Note: the PDK is modified. The flow below ran on ASAP7 with modified .lib files, in which the cells' delays, pin capacitances and power were randomly rescaled. The results are therefore not those of the original ASAP7. The other PDK files (.lef, .gds, wire RC) are unchanged.

<file path="src/rtl/fir_coef_load_ctrl.sv">
// FIR coefficient load controller.
// A push-button starts a load, and each commit edge writes coef_in to the next bank address.
// After N_TAPS writes the bank is ready, and the FIR delay line is flushed once.
// Sample strobes reach the FIR only while ready and not flushing.
module fir_coef_load_ctrl #(
  parameter int unsigned N_TAPS = 16,
  parameter int unsigned COEF_W = 12
) (
  input  logic              clk_100MHz_i,
  input  logic              rst_i,
  input  logic              pulsador_carga_coef_i,
  input  logic              cambio_coef_i,
  input  logic [COEF_W-1:0] coef_in,
  input  logic              sample_valid_i,
  output logic              coef_we_o,
  output logic [3:0]        coef_addr_o,
  output logic [COEF_W-1:0] coef_data_o,
  output logic [4:0]        coef_count_o,
  output logic              load_busy_o,
  output logic              coef_ready_o,
  output logic              fir_flush_o,
  output logic              fir_sample_valid_o
);

  localparam logic [4:0] TapsN    = 5'(N_TAPS);
  localparam logic [3:0] LastAddr = 4'(N_TAPS - 1);

  typedef enum logic [1:0] {StIdle, StLoad, StReady} state_t;

  // Synchronizer stage [0] is the metastability flop; stage [1] is the first safe copy.
  logic [1:0] r_ld_sync, r_cm_sync;
  logic       r_ld_prev, r_cm_prev;
  // Arm flags block an edge until the input has been seen low after reset.
  logic       r_ld_arm, r_cm_arm;
  logic       r_warm;
  logic       r_load_ev, r_commit_ev;

  state_t              r_state;
  logic [4:0]          r_cnt;
  logic                r_we;
  logic [3:0]          r_addr;
  logic [COEF_W-1:0]   r_data;
  logic                r_flush;
  logic                r_sv;

  // Synchronize both asynchronous inputs and turn rising edges into one-cycle events.
  always_ff @(posedge clk_100MHz_i) begin
    if (rst_i) begin
      r_ld_sync   <= '0;
      r_cm_sync   <= '0;
      r_ld_prev   <= 1'b0;
      r_cm_prev   <= 1'b0;
      r_ld_arm    <= 1'b0;
      r_cm_arm    <= 1'b0;
      r_warm      <= 1'b0;
      r_load_ev   <= 1'b0;
      r_commit_ev <= 1'b0;
    end else begin
      r_ld_sync   <= {r_ld_sync[0], pulsador_carga_coef_i};
      r_cm_sync   <= {r_cm_sync[0], cambio_coef_i};
      r_ld_prev   <= r_ld_sync[1];
      r_cm_prev   <= r_cm_sync[1];
      // Stage [0] holds real input data only from the second edge after reset onward.
      r_warm      <= 1'b1;
      r_ld_arm    <= r_ld_arm | (r_warm & ~r_ld_sync[0]);
      r_cm_arm    <= r_cm_arm | (r_warm & ~r_cm_sync[0]);
      r_load_ev   <= r_ld_sync[1] & ~r_ld_prev & r_ld_arm;
      r_commit_ev <= r_cm_sync[1] & ~r_cm_prev & r_cm_arm;
    end
  end

  // Load FSM with registered write port, flush pulse and delayed sample strobe.
  always_ff @(posedge clk_100MHz_i) begin
    if (rst_i) begin
      r_state <= StIdle;
      r_cnt   <= '0;
      r_we    <= 1'b0;
      r_addr  <= '0;
      r_data  <= '0;
      r_flush <= 1'b0;
      r_sv    <= 1'b0;
    end else begin
      r_we    <= 1'b0;
      r_flush <= 1'b0;
      r_sv    <= sample_valid_i;
      case (r_state)
        StIdle: begin
          if (r_load_ev) begin
            r_state <= StLoad;
            r_cnt   <= '0;
          end
        end
        StLoad: begin
          // A restart takes priority over a coincident commit.
          if (r_load_ev) begin
            r_cnt <= '0;
          end else begin
            if (r_commit_ev && (r_cnt < TapsN)) begin
              r_we   <= 1'b1;
              r_addr <= r_cnt[3:0];
              r_data <= coef_in;
              r_cnt  <= r_cnt + 5'd1;
            end
            // Enter READY on the edge after the last address is written.
            if (r_we && (r_addr == LastAddr)) begin
              r_state <= StReady;
              r_flush <= 1'b1;
            end
          end
        end
        StReady: begin
          if (r_load_ev) begin
            r_state <= StLoad;
            r_cnt   <= '0;
          end
        end
        default: r_state <= StIdle;
      endcase
    end
  end

  assign coef_we_o          = r_we;
  assign coef_addr_o        = r_addr;
  assign coef_data_o        = r_data;
  assign coef_count_o       = r_cnt;
  assign load_busy_o        = (r_state == StLoad);
  assign coef_ready_o       = (r_state == StReady);
  assign fir_flush_o        = r_flush;
  assign fir_sample_valid_o = r_sv & (r_state == StReady) & ~r_flush;

endmodule

</file>
<file path="config.mk">
export PLATFORM = asap7
export DESIGN_NAME = fir_coef_load_ctrl
export DESIGN_NICKNAME = d
export VERILOG_FILES = /design/src/rtl/fir_coef_load_ctrl.sv
export SDC_FILE = /design/constraint.sdc
export NUM_CORES = 1
export LEC_CHECK = 0
export ABC_CLOCK_PERIOD_IN_PS = 445
export BUFFER_PORTS_ARGS = -buffer_cell BUFx2_ASAP7_75t_R
export CORE_MARGIN = 1
export CORE_UTILIZATION = 47
export CORNER = WC
export DETAILED_ROUTE_END_ITERATION = 12
export GPL_TIMING_DRIVEN = 0
export PLACE_DENSITY = 0.8
export SLEW_MARGIN = 20
export SYNTH_ARGS = -nofsm -noshare
export SYNTH_HDL_FRONTEND = slang
export SYNTH_SLANG_ARGS = --single-unit
export WC_NLDM_LIB_FILES = /design/modified/asap7sc7p5t_AO_RVT_SS_nldm_211120.lib /design/modified/asap7sc7p5t_INVBUF_RVT_SS_nldm_220122.lib /design/modified/asap7sc7p5t_OA_RVT_SS_nldm_211120.lib /design/modified/asap7sc7p5t_SIMPLE_RVT_SS_nldm_211120.lib /design/modified/asap7sc7p5t_SEQ_RVT_SS_nldm_220123.lib
</file>
<file path="constraint.sdc">
# times in ps, capacitances in fF
create_clock -name clk_100MHz_i -period 445 [get_ports clk_100MHz_i]
set_input_delay 22.25 -clock clk_100MHz_i [delete_from_list [all_inputs] [get_ports clk_100MHz_i]]
set_output_delay 22.25 -clock clk_100MHz_i [all_outputs]
set_load 5 [all_outputs]
</file>
<file path="asap7_excerpts/config.mk">
# From asap7/config.mk (excerpt)
# A value set with ?= is a default, which the design's own settings replace.
export DONT_USE_CELLS          = *x1p*_ASAP7* *xp*_ASAP7*
export DONT_USE_CELLS          += SDF* ICG*
export IO_PLACER_H             ?= M4
export IO_PLACER_V             ?= M5
export PLACE_DENSITY ?= 0.60
export MIN_ROUTING_LAYER       ?= M2
export MIN_CLK_ROUTING_LAYER   ?= M4
export MAX_ROUTING_LAYER       ?= M7
</file>
<file path="asap7_excerpts/tech.lef">
# From asap7/lef/asap7_tech_1x_201209.lef (excerpt)
LAYER M2
  TYPE ROUTING ;
  DIRECTION HORIZONTAL ;
  WIDTH 0.018 ;
  PITCH 0.045 0.036 ;
END M2
LAYER M3
  TYPE ROUTING ;
  DIRECTION VERTICAL ;
  PITCH 0.036 ;
  WIDTH 0.018 ;
END M3
LAYER M4
  TYPE ROUTING ;
  DIRECTION HORIZONTAL ;
  PITCH 0.048 ;
  WIDTH 0.024 ;
END M4
LAYER M5
  TYPE ROUTING ;
  DIRECTION VERTICAL ;
  PITCH 0.048 ;
  WIDTH 0.024 ;
END M5
LAYER M6
  TYPE ROUTING ;
  DIRECTION HORIZONTAL ;
  PITCH 0.064 ;
  WIDTH 0.032 ;
END M6
LAYER M7
  TYPE ROUTING ;
  DIRECTION VERTICAL ;
  PITCH 0.064 ;
  WIDTH 0.032 ;
  TYPE ROUTING ;
  DIRECTION VERTICAL ;
END M7
# From asap7/lef/asap7sc7p5t_28_R_1x_220121a.lef (excerpt)
SITE asap7sc7p5t
  CLASS CORE ;
  SIZE 0.054 BY 0.270 ;
END asap7sc7p5t
</file>
<file path="asap7_excerpts/setRC.tcl">
# From asap7/setRC.tcl (excerpt)
# Resistance in kohm and capacitance in fF, per um of wire. Final timing uses extracted values instead.
set_layer_rc -layer M2 -resistance 4.62311E-02 -capacitance 1.84542E-01
set_layer_rc -layer M3 -resistance 3.63251E-02 -capacitance 1.53955E-01
set_layer_rc -layer M4 -resistance 2.03083E-02 -capacitance 1.89434E-01
set_layer_rc -layer M5 -resistance 1.93005E-02 -capacitance 1.71593E-01
set_layer_rc -layer M6 -resistance 1.18619E-02 -capacitance 1.76146E-01
set_layer_rc -layer M7 -resistance 1.25311E-02 -capacitance 1.47030E-01
set_wire_rc -signal -resistance 3.23151E-02 -capacitance 1.73323E-01
set_wire_rc -clock -resistance 5.13971E-02 -capacitance 1.44549E-01
</file>
<file path="asap7_excerpts/modified/cells.lib">
/* modified .lib (not the original values) */
/* Excerpt of the modified library that the flow read. Cells: for some kinds of gate, the type with
   the most total area after synthesis. It also covers part of the worst setup path after synthesis.
   Some of that path's arcs have their delay table, with only the index points near the path's slews
   and loads. Of an arc's conditions, only those that set its delay on the path are kept. The other
   tables are samples, cut to their first index points. Units and nominal conditions, the same in
   each file, are given once. Everything else is left out. */
/* /design/modified/asap7sc7p5t_AO_RVT_SS_nldm_211120.lib (modified) */
library (asap7sc7p5t_AO_RVT_SS_nldm_211120) {
  delay_model : table_lookup;
  capacitive_load_unit (1,ff);
  leakage_power_unit : "1pW";
  time_unit : "1ps";
  voltage_unit : "1V";
  input_threshold_pct_fall : 50;
  input_threshold_pct_rise : 50;
  nom_voltage : 0.63;
  output_threshold_pct_fall : 50;
  output_threshold_pct_rise : 50;
  slew_lower_threshold_pct_fall : 10;
  slew_lower_threshold_pct_rise : 10;
  slew_upper_threshold_pct_fall : 90;
  slew_upper_threshold_pct_rise : 90;
  lu_table_template (delay_template_7x7_x1) {
    variable_1 : input_net_transition;
    variable_2 : total_output_net_capacitance;
  }
  cell (AO21x1_ASAP7_75t_R) {
    area : 0.08748;
    leakage_power () {
      value : 1579.61;
    }
    pin (Y) {
      direction : output;
      function : "(A1 * A2) + (B)";
      max_capacitance : 46.08;
      timing () {
        related_pin : "A1";
        timing_sense : positive_unate;
        timing_type : combinational;
        cell_rise (delay_template_7x7_x1) {
          index_1 ("5, 10, 20");
          index_2 ("0.72, 1.44, 2.88");
          values ( \
            "39.7392, 48.1955, 63.7752", \
            "41.7728, 50.2341, 65.8115", \
            "45.706, 54.1121, 69.6947" \
          );
        }
      }
    }
    pin (A1) {
      direction : input;
      capacitance : 0.653423;
    }
    pin (A2) {
      direction : input;
      capacitance : 0.67088;
    }
    pin (B) {
      direction : input;
      capacitance : 0.672009;
    }
  }
}
/* /design/modified/asap7sc7p5t_INVBUF_RVT_SS_nldm_220122.lib (modified) */
library (asap7sc7p5t_INVBUF_RVT_SS_nldm_211120) {
  lu_table_template (delay_template_7x7_x1) {
    variable_1 : input_net_transition;
    variable_2 : total_output_net_capacitance;
  }
  cell (BUFx12f_ASAP7_75t_R) {
    area : 0.26244;
    leakage_power () {
      value : 7128.7;
    }
    pin (Y) {
      direction : output;
      function : "A";
      max_capacitance : 368.64;
      timing () {
        related_pin : "A";
        timing_sense : positive_unate;
        timing_type : combinational;
        cell_fall (delay_template_7x7_x1) {
          index_1 ("20, 40, 80");
          index_2 ("5.76, 11.52");
          values ( \
            "42.7172, 47.8339", \
            "52.7806, 58.0149", \
            "67.4251, 72.9402" \
          );
        }
      }
    }
    pin (A) {
      direction : input;
      capacitance : 1.97997;
    }
  }
  cell (INVx1_ASAP7_75t_R) {
    area : 0.04374;
    leakage_power () {
      value : 367.722;
    }
    pin (Y) {
      direction : output;
      function : "!A";
      max_capacitance : 46.08;
    }
    pin (A) {
      direction : input;
      capacitance : 0.526677;
    }
  }
  cell (INVx2_ASAP7_75t_R) {
    area : 0.05832;
    pin (Y) {
      direction : output;
      function : "!A";
      max_capacitance : 92.16;
      timing () {
        related_pin : "A";
        timing_sense : negative_unate;
        timing_type : combinational;
        cell_fall (delay_template_7x7_x1) {
          index_1 ("40, 80");
          index_2 ("5.76, 11.52");
          values ( \
            "41.9084, 60.5537", \
            "57.5976, 80.9199" \
          );
        }
      }
    }
    pin (A) {
      direction : input;
      capacitance : 1.00952;
    }
  }
}
/* /design/modified/asap7sc7p5t_OA_RVT_SS_nldm_211120.lib (modified) */
library (asap7sc7p5t_OA_RVT_SS_nldm_211120) {
  lu_table_template (delay_template_7x7_x1) {
    variable_1 : input_net_transition;
    variable_2 : total_output_net_capacitance;
  }
  power_lut_template (power_template_7x7_x1) {
    variable_1 : input_transition_time;
    variable_2 : total_output_net_capacitance;
  }
  cell (OA211x2_ASAP7_75t_R) {
    area : 0.11664;
    leakage_power () {
      value : 1459.07;
    }
    pin (Y) {
      direction : output;
      function : "(A1 * B * C) + (A2 * B * C)";
      max_capacitance : 92.16;
      timing () {
        related_pin : "B";
        timing_sense : positive_unate;
        timing_type : combinational;
        when : "(A1 * !A2 * C)";
        cell_rise (delay_template_7x7_x1) {
          index_1 ("20, 40, 80, 160");
          index_2 ("1.44, 2.88");
          values ( \
            "45.4756, 52.3823", \
            "50.97, 57.8554", \
            "60.3553, 67.3343", \
            "73.6817, 80.9314" \
          );
        }
      }
      internal_power () {
        related_pin : "C";
        when : "(!A1 * A2 * B)";
        rise_power (power_template_7x7_x1) {
          index_1 ("5, 10");
          index_2 ("1.44, 2.88, 5.76");
          values ( \
            "0.180255, 0.184979, 0.191695", \
            "0.179407, 0.184145, 0.190924" \
          );
        }
      }
    }
    pin (A1) {
      direction : input;
      capacitance : 0.493245;
    }
    pin (A2) {
      direction : input;
      capacitance : 0.524729;
    }
    pin (B) {
      direction : input;
      capacitance : 0.397787;
    }
    pin (C) {
      direction : input;
      capacitance : 0.40892;
    }
  }
}
/* /design/modified/asap7sc7p5t_SIMPLE_RVT_SS_nldm_211120.lib (modified) */
library (asap7sc7p5t_SIMPLE_RVT_SS_nldm_211120) {
  lu_table_template (delay_template_7x7_x1) {
    variable_1 : input_net_transition;
    variable_2 : total_output_net_capacitance;
  }
  power_lut_template (power_template_7x7_x1) {
    variable_1 : input_transition_time;
    variable_2 : total_output_net_capacitance;
  }
  cell (AND2x2_ASAP7_75t_R) {
    area : 0.08748;
    leakage_power () {
      value : 1061.48;
    }
    pin (Y) {
      direction : output;
      function : "(A * B)";
      max_capacitance : 92.16;
      timing () {
        related_pin : "A";
        timing_sense : positive_unate;
        timing_type : combinational;
        cell_rise (delay_template_7x7_x1) {
          index_1 ("5, 10, 20");
          index_2 ("1.44, 2.88");
          values ( \
            "36.8311, 44.2161", \
            "38.6871, 46.0685", \
            "42.0967, 49.4551" \
          );
        }
      }
    }
    pin (A) {
      direction : input;
      capacitance : 0.492246;
    }
    pin (B) {
      direction : input;
      capacitance : 0.539427;
    }
  }
  cell (NAND2x1_ASAP7_75t_R) {
    area : 0.08748;
    leakage_power () {
      value : 499.751;
    }
    pin (Y) {
      direction : output;
      function : "(!A) + (!B)";
      max_capacitance : 46.08;
      timing () {
        related_pin : "B";
        timing_sense : negative_unate;
        timing_type : combinational;
        cell_rise (delay_template_7x7_x1) {
          index_1 ("10, 20, 40");
          index_2 ("0.72, 1.44");
          values ( \
            "24.9904, 33.8548", \
            "31.4109, 39.9523", \
            "41.3588, 52.604" \
          );
        }
      }
      internal_power () {
        related_pin : "B";
        rise_power (power_template_7x7_x1) {
          index_1 ("5, 10");
          index_2 ("0.72, 1.44");
          values ( \
            "0.128512, 0.132532", \
            "0.123234, 0.128267" \
          );
        }
      }
    }
    pin (A) {
      direction : input;
      capacitance : 0.91565;
    }
    pin (B) {
      direction : input;
      capacitance : 0.9152;
    }
  }
  cell (NOR2x1_ASAP7_75t_R) {
    area : 0.08748;
    leakage_power () {
      value : 608.639;
    }
    pin (Y) {
      direction : output;
      function : "(!A * !B)";
      max_capacitance : 46.08;
      timing () {
        related_pin : "A";
        timing_sense : negative_unate;
        timing_type : combinational;
        cell_rise (delay_template_7x7_x1) {
          index_1 ("5, 10, 20");
          index_2 ("0.72, 1.44, 2.88");
          values ( \
            "24.8216, 33.0987, 49.4724", \
            "27.7267, 36.0653, 52.5063", \
            "32.7559, 41.1568, 57.6978" \
          );
        }
      }
    }
    pin (A) {
      direction : input;
      capacitance : 1.12825;
    }
    pin (B) {
      direction : input;
      capacitance : 1.14678;
    }
  }
  cell (OR5x1_ASAP7_75t_R) {
    area : 0.11664;
    leakage_power () {
      value : 820.581;
    }
    pin (Y) {
      direction : output;
      function : "(A) + (B) + (C) + (D) + (E)";
      max_capacitance : 46.08;
      timing () {
        related_pin : "B";
        timing_sense : positive_unate;
        timing_type : combinational;
        cell_fall (delay_template_7x7_x1) {
          index_1 ("20, 40, 80");
          index_2 ("0.72, 1.44, 2.88");
          values ( \
            "111.023, 122.902, 141.679", \
            "117.185, 129.084, 147.835", \
            "130.539, 142.457, 161.311" \
          );
        }
      }
    }
    pin (A) {
      direction : input;
      capacitance : 0.429922;
    }
    pin (B) {
      direction : input;
      capacitance : 0.386918;
    }
    pin (C) {
      direction : input;
      capacitance : 0.385543;
    }
    pin (D) {
      direction : input;
      capacitance : 0.386682;
    }
    pin (E) {
      direction : input;
      capacitance : 0.419786;
    }
  }
}
/* /design/modified/asap7sc7p5t_SEQ_RVT_SS_nldm_220123.lib (modified) */
library (asap7sc7p5t_SEQ_RVT_SS_nldm_220123) {
  lu_table_template (delay_template_7x7) {
    variable_1 : input_net_transition;
    variable_2 : total_output_net_capacitance;
  }
  power_lut_template (passive_power_template_7x1) {
    variable_1 : input_transition_time;
  }
  cell (DFFHQNx1_ASAP7_75t_R) {
    area : 0.2916;
    leakage_power () {
      value : 1668.57;
    }
    pin (QN) {
      direction : output;
      function : "IQN";
      max_capacitance : 46.08;
      timing () {
        related_pin : "CLK";
        timing_sense : non_unate;
        timing_type : rising_edge;
        cell_rise (delay_template_7x7) {
          index_1 ("5, 10");
          index_2 ("1.44, 2.88");
          values ( \
            "94.903, 110.418", \
            "97.1373, 112.66" \
          );
        }
      }
    }
    pin (CLK) {
      direction : input;
      capacitance : 0.406441;
      internal_power () {
        when : "(!D * !QN)";
        fall_power (passive_power_template_7x1) {
          index_1 ("5, 10, 20");
          values ( \
            "0.338476, 0.336899, 0.333827" \
          );
        }
      }
    }
    pin (D) {
      direction : input;
      capacitance : 0.477501;
    }
    ff (IQN,IQNN) {
      clocked_on : "CLK";
      next_state : "!D";
    }
  }
}
</file>
# results with the modified .lib
# Use of the excerpt's cells after synthesis

Instances and area:

| cell             | count | area of all instances (µm²) |
|---|---|---|
| DFFHQNx1         | 37    | 10.789 |
| OA211x2          | 21    | 2.449 |
| NAND2x1          | 17    | 1.487 |
| INVx1            | 33    | 1.443 |
| AND2x2           | 8     | 0.700 |
| BUFx12f          | 2     | 0.525 |
| NOR2x1           | 4     | 0.350 |
| AO21x1           | 3     | 0.262 |
| OR5x1            | 2     | 0.233 |
| INVx2            | 1     | 0.058 |
| other types (13) | 23    | 2.449 |
| total            | 151   | 20.747 |

# Cell delays on the worst setup path before layout

No wires, ideal clock.

Kind: reg2reg
Clock arrival at the launching flip-flop: 0.0 ps

Arc by arc:

| cell     | arc     | transitions | slew at the input (ps) | load (fF) | arc delay (ps) | arrival at the output (ps) |
|---|---|---|---|---|---|---|
| DFFHQNx1 | CLK->QN | rise->rise  | 0.0                    | 2.83      | 107.7          | 107.7 |
| INVx2    | A->Y    | rise->fall  | 72.2                   | 6.29      | 56.6           | 164.3 |
| OR5x1    | B->Y    | fall->fall  | 62.0                   | 1.02      | 129.5          | 293.7 |
| BUFx6f   | A->Y    | fall->fall  | 50.1                   | 7.24      | 63.5           | 357.2 |
| BUFx12f  | A->Y    | fall->fall  | 30.2                   | 9.15      | 50.9           | 408.1 |
| NAND2x1  | B->Y    | fall->rise  | 23.7                   | 0.40      | 29.2           | 437.3 |
| OA211x2  | B->Y    | rise->rise  | 49.2                   | 0.48      | 48.5           | 485.8 |

Arrival time: 485.8 ps
Data required time: 407.8 ps
Slack: -78.1 ps

# results with the modified .lib
==> flow_metrics.tcl <==
set metrics [dict create \
    run_status "finished with violations" \
    violations_in_the_final_reports "negative setup slack" \
    final_util 0.736 \
    cts_buffers 5 \
    critical_path_cell_list "INVx3 -> OR5x1 -> BUFx6f -> BUFx12f -> NAND2x1 -> OA211x2" \
    initial_utilization 0.486 \
    cts-htree-levels 2 \
    worstSetupPathType "flip-flop to flip-flop" \
    clock.fmax_ghz 1.93 \
    grt_overflow 0 \
    worst_slew_margin 0.573 \
    regToRegStartpoint "coef_count_o[4]" \
    die_h_um 8.64 \
    hpwlAfterDp_um 280 \
    swShare 0.232 \
    timing.critical_path.required_ps 535 \
    power_density_mw_per_mm2 3540 \
    setup_repair_after_global_routing_missed_its_margin "yes" \
    final_cell_area_sq_um 31.4 \
    final_max_slew_viol_count 0 \
    rows 24 \
    setup_viol_count_final 24 \
    io_pins 43 \
    cp_data_arrival_time_ps 609 \
    worst_hold_slack_ps 19.1 \
    drt_pre_antenna_iters 3 \
    switchingPower_w 0.0000258 \
    maxCapViolations 0 \
    design.final.nets 269 \
    power.leakage_nw 309 \
    critPathLaunchType "flip-flop" \
    synth.ff_latch_count 37 \
    r2r_end "coef_data_o[9]" \
    clk_latency_ps 116 \
    detail-route-antenna-nets 0 \
    drt_first_iter_violations 26 \
    setup_total_negative_slack_ps -1401 \
    cts.root.buffer_cell "BUFx2_ASAP7_75t_R" \
    reg2reg_depth 6 \
    fin_crit_ps 519 \
    worstPathMaxFanout 6 \
    hp-class "input pin to flip-flop" \
    pwr-share-clk 0.363 \
    gp_congestion 0.540 \
    combPwrFrac 0.107 \
    filler_cell_count 184 \
    die_w_um 8.64 \
    rrSetupSlack_ps -74 \
    timing_hold_violations_final 0 \
    post_synth_inst_count 151 \
    number_of_buffers_on_the_longest_clock_path 2 \
    tritoncts "done" \
    gr-usage-all-layers 0.0711 \
    cts_sinks 37 \
    share_seq_of_total_power 0.530 \
    ys_warn_count 1 \
    report.power.total_w 0.000111 \
    core-area_sq_um 42.7 \
    grt_pass1_vias 1563 \
    vdd_ir_drop_max_v 0.000954 \
    share_of_final_layout_standard_cells_stronger_than_drive_strength_1 0.603 \
    worstHoldEndpoint "r_sv" \
    library_cell_contributing_the_largest_single_delay_on_the_critical_path "DFFHQNx1_ASAP7_75t_R" \
    synth_fp_nets 168 \
    worst_stage_delay_on_the_critical_path_ps 141 \
    netlist-cell-type-count 23 \
    final_setup_skew_ps 10.1 \
    grt_max_degree 11 \
    design.die.area_sq_um 74.7 \
    worst-slew-pin-transition_ps 137 \
    wirelength_um 438 \
    min_delay_path_depth 4 \
    min_from "sample_valid_i" \
    critical_path.endpoint_type "flip-flop" \
    internal_power_w 0.0000851 \
    routed_wire_length_per_instance_um 1.46 \
    num_antenna_cells 0 \
    vias 1629 \
    post_synth.cell_area_avg_sq_um 0.137 \
    fin_crit_sh 1.17 \
    syn_to_final_growth_pct 51.4 \
    synth.cell_area_sq_um 20.7 \
    clkTransAtPathRegs_ps 68 \
    dpl_cell_area_sq_um 25.4 \
    synth-seq-area-share 0.520 \
    grt_first_pass_wirelength_um 684 \
    layout_setup_ws_ps -73.7 \
    avgViaCountPerCell 5.43 \
    numPortBuffers 41 \
    route.detailed.drc 0 \
]
what timing repair did:
action                                  4_1_cts  5_1_grt
endpoints found under the setup margin       22       24
hold buffers                                 32        0
resized for setup                            15       11
cloned                                        1        0
pin swaps                                     6        5
hold endpoints to repair                     21        0
setup buffers                                11       10
critical path, delay by kind of cell (launching register included):
kind | cells | cell delay, ps
and+or+nand+nor | 2 | 154
buffers and inverters | 3 | 145
DFF | 1 | 141
AOI/OAI and AO/OA | 1 | 50
cell usage after synthesis:
cell type             number  area, sq um
NOR2x1_ASAP7_75t_R         4        0.350
BUFx2_ASAP7_75t_R          3        0.219
OR3x1_ASAP7_75t_R          2        0.175
BUFx12f_ASAP7_75t_R        2        0.525
NAND2x1_ASAP7_75t_R       17         1.49
OA31x2_ASAP7_75t_R         1        0.219
OA211x2_ASAP7_75t_R       21         2.45
AOI21x1_ASAP7_75t_R        1        0.117
OR5x1_ASAP7_75t_R          2        0.233
NOR2x2_ASAP7_75t_R         1        0.146
INVx2_ASAP7_75t_R          1       0.0583
OR4x1_ASAP7_75t_R          1        0.102
INVx1_ASAP7_75t_R         33         1.44
AND2x2_ASAP7_75t_R         8        0.700
BUFx6f_ASAP7_75t_R         2        0.292
AO21x1_ASAP7_75t_R         3        0.262
OA21x2_ASAP7_75t_R         1        0.102
OAI21x1_ASAP7_75t_R        3        0.350
DFFHQNx1_ASAP7_75t_R      37         10.8
AND5x1_ASAP7_75t_R         1        0.117
AND3x1_ASAP7_75t_R         5        0.437
OR2x2_ASAP7_75t_R          1       0.0875
BUFx3_ASAP7_75t_R          1       0.0875
worst max path at each step:
stage                         start               to  slack, ps  cells after the start
detailed placement        r_load_ev   coef_data_o[2]        -88                      6
floorplan                r_state[1]   coef_addr_o[0]        -67                      6
finish              coef_count_o[4]   coef_data_o[9]        -74                      6
CTS                      r_state[0]   coef_data_o[5]        -67                      6
global route        coef_count_o[4]  coef_data_o[10]        -83                      6
global placement          r_load_ev   coef_addr_o[0]        -82                      6
per-layer routing:
layer / GRT usage / vias up / wire (um)
M6: 0 / 0 / 0
M3: 0.141 / 80 / 223
M5: 0.0325 / 0 / 14
M4: 0.0261 / 20 / 33
M2: 0.147 / 848 / 167
M7: 0 / - / 0
M1: - / 681 / -
power by group through the flow:
stage	clock, W	combinational [W]	sequential (W)
floorplan	0	0.00000373	0.0000614
global placement	0	0.00000638	0.0000614
detailed placement	0	0.00000648	0.0000614
CTS	0.0000407	0.0000114	0.0000590
global route	0.0000435	0.0000124	0.0000591
finish	0.0000404	0.0000119	0.0000590
kinds of logic (layout without fill, tap and decap cells):
family	count (synthesis)	in the layout	synth area share
compound gates	30	30	0.169
buf+inv	42	143	0.126
flops	37	37	0.520
simple gates	42	42	0.185
registers in the layout, summed over array words and instances (netlist names):
register and count:
r_ld_sync 2, coef_count_o 5, coef_we_o 1, r_ld_arm 1
r_sv 1, fir_flush_o 1, coef_addr_o 4, r_state 2
r_cm_prev 1, r_cm_arm 1, r_commit_ev 1, coef_data_o 12
r_ld_prev 1, r_cm_sync 2, r_warm 1, r_load_ev 1
area by class of cell:
type / instances / area [sq um] / share of cell area
inverters: 34 / 1.56 / 0.0497
repair buffers: 94 / 8.08 / 0.257
flip-flops and latches: 37 / 10.8 / 0.343
clock buffers: 7 / 0.554 / 0.0176
plain buffers: 8 / 1.12 / 0.0357
multi-input cells: 72 / 7.92 / 0.252
well taps: 48 / 1.40 / 0.0445
per-stage QoR:
stage               instances  setup slack [ps]
floorplan                 151             -66.8
global placement          240             -82.3
detailed placement        240             -88.2
CTS                       291             -66.5
global route              300             -83.5
finish                    300             -73.7
cells in the final DEF (no fill, tap or decap), types with 3 or more instances in the layout:
| cell type | instances |
|---|---|
| BUFx3_ASAP7_75t_R | 16 |
| BUFx12f_ASAP7_75t_R | 5 |
| NOR2x1_ASAP7_75t_R | 4 |
| NAND2x2_ASAP7_75t_R | 8 |
| DFFHQNx1_ASAP7_75t_R | 37 |
| INVx1_ASAP7_75t_R | 32 |
| AND3x1_ASAP7_75t_R | 5 |
| BUFx2_ASAP7_75t_R | 79 |
| AND2x2_ASAP7_75t_R | 6 |
| NAND2x1_ASAP7_75t_R | 9 |
| AO21x1_ASAP7_75t_R | 3 |
| OA211x2_ASAP7_75t_R | 21 |
| BUFx6f_ASAP7_75t_R | 8 |
| OAI21x1_ASAP7_75t_R | 3 |
No activity file was read; power rests on OpenSTA's default activity.
